`src/rtl/snake_dir_pkg.sv`:
```
// Shared direction encodings and helpers for the snake direction controller.
package snake_dir_pkg;

    typedef enum logic [1:0] {
        DIR_RIGHT = 2'b00,
        DIR_LEFT  = 2'b01,
        DIR_UP    = 2'b10,
        DIR_DOWN  = 2'b11
    } dir_t;

    // Opposite directions differ only in bit 0.
    function automatic dir_t opposite(input dir_t d);
        return dir_t'(d ^ 2'b01);
    endfunction

    // Bit order {down, up, left, right}.
    function automatic logic [3:0] dir_onehot(input dir_t d);
        logic [3:0] oh;
        oh    = 4'b0000;
        oh[d] = 1'b1;
        return oh;
    endfunction

endpackage

```
`src/rtl/dir_fifo.sv`:
```
// Small circular FIFO exposing both head and most recently written entry (tail).
module dir_fifo #(
    parameter int DEPTH = 4,
    parameter int W     = 2,
    localparam int CW   = $clog2(DEPTH + 1)
) (
    input  logic          clk,
    input  logic          reset,
    input  logic          clr,
    input  logic          push,
    input  logic          pop,
    input  logic [W-1:0]  din,
    output logic [W-1:0]  head,
    output logic [W-1:0]  tail,
    output logic [CW-1:0] count,
    output logic          full
);

    localparam int PW = (DEPTH > 1) ? $clog2(DEPTH) : 1;
    localparam logic [PW-1:0] LAST_PTR = PW'(DEPTH - 1);

    logic [W-1:0]  mem_q [DEPTH];
    logic [PW-1:0] rd_ptr_q, rd_ptr_d;
    logic [PW-1:0] wr_ptr_q, wr_ptr_d;
    logic [PW-1:0] last_ptr;
    logic [CW-1:0] count_q, count_d;
    logic          do_push, do_pop;

    function automatic logic [PW-1:0] ptr_inc(input logic [PW-1:0] p);
        return (p == LAST_PTR) ? '0 : p + 1'b1;
    endfunction

    assign full     = (count_q == CW'(DEPTH));
    assign count    = count_q;
    assign last_ptr = (wr_ptr_q == '0) ? LAST_PTR : wr_ptr_q - 1'b1;
    assign head     = mem_q[rd_ptr_q];
    assign tail     = mem_q[last_ptr];

    // A pop in the same cycle frees the slot a push into a full queue needs.
    assign do_pop  = pop && (count_q != '0);
    assign do_push = push && (!full || do_pop);

    always_comb begin
        rd_ptr_d = rd_ptr_q;
        wr_ptr_d = wr_ptr_q;
        count_d  = count_q;
        if (clr) begin
            rd_ptr_d = '0;
            wr_ptr_d = '0;
            count_d  = '0;
        end else begin
            if (do_pop)
                rd_ptr_d = ptr_inc(rd_ptr_q);
            if (do_push)
                wr_ptr_d = ptr_inc(wr_ptr_q);
            case ({do_push, do_pop})
                2'b10:   count_d = count_q + 1'b1;
                2'b01:   count_d = count_q - 1'b1;
                default: count_d = count_q;
            endcase
        end
    end

    always_ff @(posedge clk or posedge reset) begin
        if (reset) begin
            rd_ptr_q <= '0;
            wr_ptr_q <= '0;
            count_q  <= '0;
        end else begin
            rd_ptr_q <= rd_ptr_d;
            wr_ptr_q <= wr_ptr_d;
            count_q  <= count_d;
        end
    end

    always_ff @(posedge clk) begin
        if (do_push && !clr)
            mem_q[wr_ptr_q] <= din;
    end

endmodule

```
`src/rtl/dir_queue_ctrl.sv`:
```
// Snake direction controller: edge-detected turns, validated against the latest
// pending direction, queued, and applied one per game step.
module dir_queue_ctrl
    import snake_dir_pkg::*;
#(
    parameter int QDEPTH   = 4,
    parameter int TICK_DIV = 4,
    localparam int CW      = $clog2(QDEPTH + 1)
) (
    input  logic          clk,
    input  logic          reset,
    input  logic          set,
    input  logic [1:0]    load_dir,
    input  logic          right_btn,
    input  logic          left_btn,
    input  logic          up_btn,
    input  logic          down_btn,
    input  logic          pause,
    output logic          out_right,
    output logic          out_left,
    output logic          out_up,
    output logic          out_down,
    output logic          step,
    output logic [CW-1:0] q_count,
    output logic          q_full,
    output logic          drop
);

    localparam int CNT_W = $clog2(TICK_DIV);
    localparam logic [CNT_W-1:0] CNT_LAST = CNT_W'(TICK_DIV - 1);

    logic             active_q, active_d;
    dir_t             cur_dir_q, cur_dir_d;
    logic [3:0]       btn, btn_q, press;
    logic [CNT_W-1:0] cnt_q, cnt_d;
    logic             step_q, step_d;
    logic             drop_q, drop_d;

    dir_t             cand, ref_dir;
    logic             consider, reject, tick_wrap;
    logic             fifo_push, fifo_pop;
    logic [1:0]       fifo_head, fifo_tail;
    logic [CW-1:0]    fifo_count;
    logic             fifo_full;
    logic [3:0]       dir_oh;

    assign btn   = {down_btn, up_btn, left_btn, right_btn};
    assign press = btn & ~btn_q;

    always_comb begin
        cand = DIR_DOWN;
        if (press[0])      cand = DIR_RIGHT;
        else if (press[1]) cand = DIR_LEFT;
        else if (press[2]) cand = DIR_UP;
    end

    assign tick_wrap = active_q && !set && !pause && (cnt_q == CNT_LAST);
    assign fifo_pop  = tick_wrap && (fifo_count != '0);

    // Validate against the turn that will be in effect last, not the current one.
    assign ref_dir  = (fifo_count != '0) ? dir_t'(fifo_tail) : cur_dir_q;
    assign consider = active_q && !set && (press != 4'b0000);
    assign reject   = (cand == ref_dir) || (cand == opposite(ref_dir))
                   || (fifo_full && !fifo_pop);
    assign fifo_push = consider && !reject;

    always_comb begin
        active_d  = active_q;
        cur_dir_d = cur_dir_q;
        cnt_d     = cnt_q;
        step_d    = 1'b0;
        drop_d    = consider && reject;
        if (set) begin
            active_d  = 1'b1;
            cur_dir_d = dir_t'(load_dir);
            cnt_d     = '0;
        end else if (active_q && !pause) begin
            cnt_d  = tick_wrap ? '0 : cnt_q + 1'b1;
            step_d = tick_wrap;
            if (fifo_pop)
                cur_dir_d = dir_t'(fifo_head);
        end
    end

    always_ff @(posedge clk or posedge reset) begin
        if (reset) begin
            active_q  <= 1'b0;
            cur_dir_q <= DIR_RIGHT;
            btn_q     <= 4'b0000;
            cnt_q     <= '0;
            step_q    <= 1'b0;
            drop_q    <= 1'b0;
        end else begin
            active_q  <= active_d;
            cur_dir_q <= cur_dir_d;
            btn_q     <= btn;
            cnt_q     <= cnt_d;
            step_q    <= step_d;
            drop_q    <= drop_d;
        end
    end

    dir_fifo #(
        .DEPTH (QDEPTH),
        .W     (2)
    ) u_fifo (
        .clk   (clk),
        .reset (reset),
        .clr   (set),
        .push  (fifo_push),
        .pop   (fifo_pop),
        .din   (cand),
        .head  (fifo_head),
        .tail  (fifo_tail),
        .count (fifo_count),
        .full  (fifo_full)
    );

    assign dir_oh    = active_q ? dir_onehot(cur_dir_q) : 4'b0000;
    assign out_right = dir_oh[0];
    assign out_left  = dir_oh[1];
    assign out_up    = dir_oh[2];
    assign out_down  = dir_oh[3];
    assign step      = step_q;
    assign drop      = drop_q;
    assign q_count   = fifo_count;
    assign q_full    = fifo_full;

endmodule

```
`config.mk`:
```
export PLATFORM = ihp-sg13g2
export DESIGN_NAME = dir_queue_ctrl
export DESIGN_NICKNAME = d
export VERILOG_FILES = /design/src/rtl/snake_dir_pkg.sv /design/src/rtl/dir_fifo.sv /design/src/rtl/dir_queue_ctrl.sv
export SDC_FILE = /design/constraint.sdc
export NUM_CORES = 1
export LEC_CHECK = 0
export ABC_CLOCK_PERIOD_IN_PS = 3700
export BUFFER_PORTS_ARGS = -buffer_cell sg13g2_buf_2
export CORE_MARGIN = 20
export CORE_UTILIZATION = 25
export DETAILED_ROUTE_END_ITERATION = 10
export SLEW_MARGIN = 20
export SYNTH_ARGS = -nofsm -noshare
export SYNTH_HDL_FRONTEND = slang
export SYNTH_HIERARCHICAL = 1
export SYNTH_SLANG_ARGS = --single-unit
```
`constraint.sdc`:
```
create_clock -name clk -period 3.7 [get_ports clk]
set_input_delay 0.185 -clock clk [delete_from_list [all_inputs] [get_ports clk]]
set_output_delay 0.185 -clock clk [all_outputs]
set_load 0.03 [all_outputs]
```
==> reports/qor.yml, run 1 <==
tns_ns: 0
relSlewSlack: 0.888
overflow: 0
end_kind: "flop"
yosysWarningCount: 4
grt_pass1_vias: 957
p_leak_nw: 418
crit_path_start_kind: "flop"
drtIter0Drc: 27
slowest_delay_ns: 0.26
crit_slowest_cell: "dfrbpq_1"
num_antenna_cells: 0
worst_slack_ns: 2.04
area_growth_pct: 12.1
start_util: 0.264
place_ws_ns: 2.01
fillerInstances: 637
drt_first_pass_iters: 4
metal3_usage: 0.0449
post-route-period-util: 0.449
grt_use_metal2: 0.0734
p_clk_frac: 0.174
clock_path_buffers: 2
coreArea_mm2: 0.00934
grt_use_metal4: 0
ff2ff_setup_slack_ns: 2.04
fin_util: 0.296
die_area_mm2: 0.0194
finalSetupViolations: 0
clock_sinks: 26
grt_max_degree: 9
fmax_mhz: 602
insertion_delay_ns: 0.20
crit_type: "flop to flop"
fp.dieW_um: 139
synthCells: 131
p_sw_w: 0.000114
clock-root-buffer: "buf_4"
holdCritPathClass: "primary input to flop"
final_nets: 177
swShare: 0.179
grt_first_pass_wirelength_mm: 5.95
antenna_found_initial: 0
htree_levels: 2
die_h_um: 139
gp_congestion: 0.474
dr_total_vias: 978
postPlaceCellArea_mm2: 0.00268
critPathMaxFanout: 6
wl_mm: 3.91
synth_area_mm2: 0.00247
drv_cap: 0
cts_buffers: 5
tightestPinTransition_ns: 0.280
cts.reportedPaths.clkPinSlew_ns: 0.05
numPortBuffers: 19
cp_common_cell: "mux2_1"
min_period_ns: 1.66
cts_setup_buffers: 0
power_frac_seq: 0.691
hold_viol_final: 0
taps: 0
dpl.hpwl_mm: 3.09
power-per-cell-area_mw_per_mm2: 229
status: "complete, no violations"
routed_via_density: 5.86
cp.arrival_ns: 1.74
slew_viol_final: 0
layout-drive-gt1-share: 0.168
cts_tree: "done"
io_pins: 20
rsz0062_at_grt: "false"
grt_use_total: 0.0287
p_int_w: 0.000520
fp-row-count: 25
ctsHoldBuffers: 0
drc: 0
grt_busiest_layer: "Metal2"
drv_fanout: 0
path_cells: "mux4_1, mux2_1, xor2_1, and3_1, inv_1, a21oi_2, nand4_1, mux2_1"
irDropWorstVdd_uv: 1100
ant_nets: 0
wire_per_inst_um: 23.4
ctsResizeCount: 0
worst_clock_skew_ns: 0.00374
critPathRequiredTime_ns: 3.78
comb_power_share: 0.136
stdcell_area_mm2: 0.00277
syn_area_per_cell_um2: 18.8
-- final cells by class --
type | count | area (um2) | share of cell area
clock inverters | 2 | 10.9 | 0.00394
repair buffers | 27 | 230 | 0.0833
tie cells | 8 | 58.1 | 0.0210
multi-input cells | 90 | 1070 | 0.387
flip-flops and latches | 26 | 1270 | 0.461
inverters | 9 | 49.0 | 0.0177
clock buffers | 5 | 72.6 | 0.0262
-- critical path, delay by kind of cell (launching register included) --
kind / cells / cell delay [ns]
XOR/XNOR: 1 / 0.10
AND/OR/NAND/NOR: 2 / 0.44
buffers and inverters: 1 / 0.06
flip-flops: 1 / 0.26
multiplexers: 3 / 0.56
AO/OA/AOI/OAI: 1 / 0.12
-- flip-flops by register name, summed over array words and instances, names as in the netlist --
signal           count
cur_dir_q            2
step                 1
drop                 1
u_fifo/count         3
u_fifo/mem_q         8
active_q             1
u_fifo/wr_ptr_q      2
cnt_q                2
u_fifo/rd_ptr_q      2
btn_q                4
-- final timing paths --
kind / start / end / depth (start not counted)
min: left_btn / btn_q[1] / 1
max reg2reg: u_fifo/wr_ptr_q[0] / u_fifo/mem_q[2][1] / 8
min reg2reg: cnt_q[1] / step / 2
min in group asynchronous: reset / cnt_q[1] / 2
max in group asynchronous: reset / active_q / 3
max: u_fifo/wr_ptr_q[0] / u_fifo/mem_q[2][1] / 8
-- per-stage QoR --
step	hold WS (ns)	power, W	instances
6_report	0.0763	0.000634	167
5_1_grt	0.0583	0.000660	167
4_1_cts	0.0679	0.000639	167
3_5_place_dp	0.282	0.000530	160
3_3_place_gp	0.281	0.000530	160
2_1_floorplan	0.217	0.000509	138
-- layer usage --
layer	wire [um]	up-vias
Metal5	0	-
Metal4	87	0
Metal3	1660	19
Metal2	2160	420
Metal1	-	539
-- placed cells by master, fill, tap and decap left out --
master     n
nand3b_1   1
a221oi_1   1
nor3_2     2
nor2_1    11
buf_4      5
a22oi_1    2
a21oi_2    1
mux4_1     3
xor2_1     4
or2_1      3
nor2b_1    8
nand4_1    2
nor2b_2    1
mux2_1    12
tiehi      8
a21oi_1   10
a21o_1     1
nor4_1     1
dfrbpq_1  26
nand2b_1   8
xnor2_1    2
o21ai_1    1
buf_1      8
buf_2     19
nand3_1    2
nor3_1     4
and3_1     1
nand2_1    7
or3_1      1
inv_1     11
and4_1     1
-- power by group through the flow --
stage,clock network [W],registers [W],logic [W]
after global placement,0,0.000442,0.0000873
final,0.000110,0.000438,0.0000860
after CTS,0.000114,0.000439,0.0000874
after floorplan,0,0.000440,0.0000692
after detailed placement,0,0.000444,0.0000862
after global routing,0.000124,0.000441,0.0000946
No activity file was read; power rests on OpenSTA's default activity.
==> run 2: changes to the inputs <==
Settings changed: ABC_CLOCK_PERIOD_IN_PS 3700 to 1460.
Clock period 3.7 ns to 1.46 ns, I/O delays scaled along.
==> reports/qor.yml, run 2 (synthesis results as in run 1) <==
metal3_usage: 0.0486
largest_reg_flops: 8
fp.dieW_um: 139
cp.arrival_ns: 1.49
antenna_found_initial: 0
finalSetupViolations: 0
grt_busiest_layer: "Metal2"
p_leak_nw: 411
critPathBufInv: 1
status: "complete, no violations"
htree_levels: 2
min_period_ns: 1.41
cp_common_cell: "mux2_1"
grt_first_pass_wirelength_mm: 6.51
ant_nets: 0
fp-row-count: 25
die_area_mm2: 0.0194
start_util: 0.264
power_frac_seq: 0.674
place_ws_ns: 0.0103
die_h_um: 139
final_nets: 192
layout-drive-gt1-share: 0.208
wire_per_inst_um: 21.7
insertion_delay_ns: 0.20
grt_use_total: 0.0298
clock_path_buffers: 2
largest_register: "u_fifo/mem_q"
drtIter0Drc: 32
irDropWorstVdd_uv: 4730
grt_max_degree: 9
crit_slowest_cell: "mux4_1"
taps: 0
slew_viol_final: 0
dr_total_vias: 1027
final_cell_mix: "buf_2, dfrbpq_1, buf_1"
fillerInstances: 625
worst_clock_skew_ns: 0.00489
numPortBuffers: 19
dpl.hpwl_mm: 3.17
hp-start: "load_dir[1]"
total_power_w: 0.00164
area_growth_pct: 19.4
p_int_w: 0.00134
drv_fanout: 0
power-per-cell-area_mw_per_mm2: 558
critPathMaxFanout: 4
slowest_delay_ns: 0.21
critical-path-top-delay-family: "multiplexers"
gp_congestion: 0.480
crit_type: "flop to flop"
drt_first_pass_iters: 4
hold_viol_final: 0
grt_use_metal4: 0
routed_via_density: 5.61
cts_buffers: 5
tns_ns: 0
reg2reg_from: "u_fifo/wr_ptr_q[0]"
holdCritPathClass: "primary input to flop"
drv_cap: 0
clock-root-buffer: "buf_4"
end_kind: "flop"
clock_sinks: 26
relSlewSlack: 0.915
critPathRequiredTime_ns: 1.54
fmax_mhz: 711
cts.reportedPaths.clkPinSlew_ns: 0.05
mostFrequentLayoutCell: "buf_2"
worst_slack_ns: 0.0545
cts_tree: "done"
fin_util: 0.315
overflow: 0
io_pins: 20
crit_path_start_kind: "flop"
drc: 0
post-route-period-util: 0.963
tightestPinTransition_ns: 0.212
path_cells: "mux4_1, mux2_1, xor2_1, and3_1, inv_1, a21oi_2, nand4_1, mux2_1"
wl_mm: 3.98
p_sw_w: 0.000299
comb_power_share: 0.148
coreArea_mm2: 0.00934
crit_start: "u_fifo/wr_ptr_q[0]"
swShare: 0.182
p_clk_frac: 0.178
grt_pass1_vias: 1103
grt_use_metal2: 0.0736
num_antenna_cells: 0
==> run 2: worst paths after layout <==
path                            cells past startpoint            endpoint  slack, ns
worst max-delay path                                8  u_fifo/mem_q[3][0]       0.05
worst min-delay path                                3        cur_dir_q[1]       0.06
worst max register to register                      8  u_fifo/mem_q[3][0]       0.05
worst min register to register                      2                step       0.32
max in group asynchronous                           3            btn_q[1]       1.03
min in group asynchronous                           2            cnt_q[1]       0.15
==> run 2: through the flow <==
stage                     instances  cell area, um2  hold slack [ns]
after floorplan                 138            2530            0.105
after global placement          169            2750            0.171
after detailed placement        169            2750            0.173
after CTS                       181            2910           0.0556
after global routing            183            2950           0.0642
final                           183            2950           0.0599
==> run 2: per-layer routing <==
layer / routed length (um) / vias to the layer above
Metal5: 0 / -
Metal4: 36 / 0
Metal3: 1760 / 11
Metal2: 2180 / 452
Metal1: - / 564
==> run 2: power groups by stage <==
stage          clock, W  sequential (W)  combinational [W]
6_report       0.000292         0.00111           0.000244
5_1_grt        0.000323         0.00111           0.000266
4_1_cts        0.000304         0.00111           0.000240
3_5_place_dp          0         0.00112           0.000231
3_3_place_gp          0         0.00112           0.000229
2_1_floorplan         0         0.00112           0.000175
==> run 2: what timing repair did <==
action,4_1_cts,5_1_grt
endpoints found under the hold margin,4,0
gates resized for setup,1,5
gates cloned,0,0
pin swaps,0,2
setup endpoints to repair,2,8
setup buffers,0,2
hold buffers,4,0
==> run 2: worst reg2reg max path: stages (launching register included) <==
cell	delay, ns
dfrbpq_2	0.20
mux4_1	0.21
mux2_1	0.12
xor2_1	0.11
and3_1	0.15
inv_1	0.04
a21oi_2	0.10
nand4_1	0.18
mux2_1	0.18
==> run 2: area by class of cell <==
type,instances,area (um2),area share
clock buffer,6,79.8,0.0271
clock inverter,2,10.9,0.00369
inverter,9,49.0,0.0166
multi-input combinational,90,1090,0.368
sequential,26,1280,0.435
tie,8,58.1,0.0197
timing repair buffer,42,381,0.129
==> run 3: changes to the inputs <==
Settings changed: CTS_CLUSTER_SIZE set to 7, RECOVER_POWER set to 25.
==> reports/qor.yml, run 3 (synthesis results as in run 1) <==
cp_common_cell: "mux2_1"
gp_congestion: 0.480
wl_metal3_mm: 1.75
hp-start: "load_dir[1]"
path_cells: "mux4_1, mux2_1, xor2_1, and3_1, inv_1, a21oi_2, nand4_1, mux2_1"
crit_slowest_cell: "mux4_1"
cp.arrival_ns: 1.49
grt_pass1_vias: 1103
drtIter0Drc: 32
worst_clock_skew_ns: 0.00489
largest_reg_flops: 8
total_power_w: 0.00164
fillerInstances: 624
metal3_usage: 0.0486
drv_cap: 0
mostFrequentLayoutCell: "dfrbpq_1"
largest_register: "u_fifo/mem_q"
critPathBufInv: 1
die_area_mm2: 0.0194
relSlewSlack: 0.915
insertion_delay_ns: 0.20
ant_nets: 0
clock_sinks: 26
wire_per_inst_um: 21.7
slowest_delay_ns: 0.21
antenna_found_initial: 0
grt_busiest_layer: "Metal2"
clock-root-buffer: "buf_4"
dr_total_vias: 1026
cts.reportedPaths.clkPinSlew_ns: 0.05
min_to: "cur_dir_q[1]"
tightestPinTransition_ns: 0.212
power-per-cell-area_mw_per_mm2: 558
drc: 0
status: "complete, no violations"
wl_metal4_um: 36
hold_viol_final: 0
grt_use_total: 0.0298
fmax_mhz: 711
drv_fanout: 0
ff2ff_setup_slack_ns: 0.05
area_growth_pct: 19.2
seqCellArea_mm2: 0.00128
post-route-period-util: 0.963
critPathRequiredTime_ns: 1.54
reg2reg_from: "u_fifo/wr_ptr_q[0]"
dp_cells: 169
critPathMaxFanout: 4
overflow: 0
fin_cells: 183
clock_path_buffers: 2
rr_worst_depth: 8
place_ws_ns: 0.0103
grt_max_degree: 9
fin_util: 0.315
start_util: 0.264
hold_depth: 3
numPortBuffers: 19
postPlaceCellArea_mm2: 0.00275
stdcell_area_mm2: 0.00294
drt-metal2-wl_mm: 2.18
io_pins: 20
multi_input_area_mm2: 0.00109
grt_use_metal4: 0
irDropWorstVdd_uv: 4730
num_antenna_cells: 0
drt_first_pass_iters: 4
slew_viol_final: 0
fp.dieW_um: 139
r2r-end: "u_fifo/mem_q[3][0]"
holdCritPathClass: "primary input to flop"
final_nets: 192
p_leak_nw: 412
routed_via_density: 5.61
critical-path-top-delay-family: "multiplexers"
die_h_um: 139
grt_use_metal2: 0.0736
crit_path_start_kind: "flop"
final_cell_mix: "dfrbpq_1, buf_1, buf_2"
grt_first_pass_wirelength_mm: 6.51
fp-row-count: 25
layout-drive-gt1-share: 0.191
wl_mm: 3.97
min_period_ns: 1.41
worst_slack_ns: 0.0545
cts_tree: "done"
htree_levels: 2
taps: 0
crit_type: "flop to flop"
cts_buffers: 5
finalSetupViolations: 0
coreArea_mm2: 0.00934
end_kind: "flop"
dpl.hpwl_mm: 3.17
run 3: cell type report:
cell class,count,area share
timing repair buffer,42,0.128
clock buffer,6,0.0271
multi-input combinational,90,0.369
tie,8,0.0197
sequential,26,0.436
clock inverter,2,0.00370
inverter,9,0.0167
run 3: worst max-delay path by stage:
stage,slack (ns),start,cells past startpoint,endpoint
floorplan,0.001,active_q,8,u_fifo/mem_q[2][1]
global placement,0.04,u_fifo/wr_ptr_q[0],9,u_fifo/count[1]
detailed placement,0.01,u_fifo/wr_ptr_q[0],9,u_fifo/count[1]
CTS,0.02,u_fifo/wr_ptr_q[0],9,u_fifo/count[2]
global route,-0.008,u_fifo/wr_ptr_q[0],9,u_fifo/count[1]
finish,0.05,u_fifo/wr_ptr_q[0],8,u_fifo/mem_q[3][0]
run 3: worst register-to-register path, stage delays in order (launching register included):
cell      delay [ns]
dfrbpq_2        0.20
mux4_1          0.21
mux2_1          0.12
xor2_1          0.11
and3_1          0.15
inv_1           0.04
a21oi_2         0.10
nand4_1         0.18
mux2_1          0.18
run 3: power breakdown:
part	internal (W)	switching, W
Clock	0.000138	0.000153
Combinational	0.000132	0.000110
Sequential	0.00107	0.0000348
Total	0.00134	0.000299
run 3: layer usage:
layer | up-vias | part of all wire
Metal1 | 565 | -
Metal2 | 450 | 0.55
Metal3 | 11 | 0.44
Metal4 | 0 | 0.0091
Metal5 | - | 0
run 3: per-stage QoR:
step	TNS (ns)	hold WS, ns
3_3_place_gp	0	0.171
4_1_cts	0	0.0556
2_1_floorplan	0	0.105
5_1_grt	-0.0150	0.0642
3_5_place_dp	0	0.173
6_report	0	0.0599
run 3: timing repair:
item	CTS	global route
hold buffers	4	0
endpoints found under the hold margin	4	0
setup buffers	0	2
pin swaps	0	2
gates resized for setup	1	5
endpoints found under the setup margin	2	8
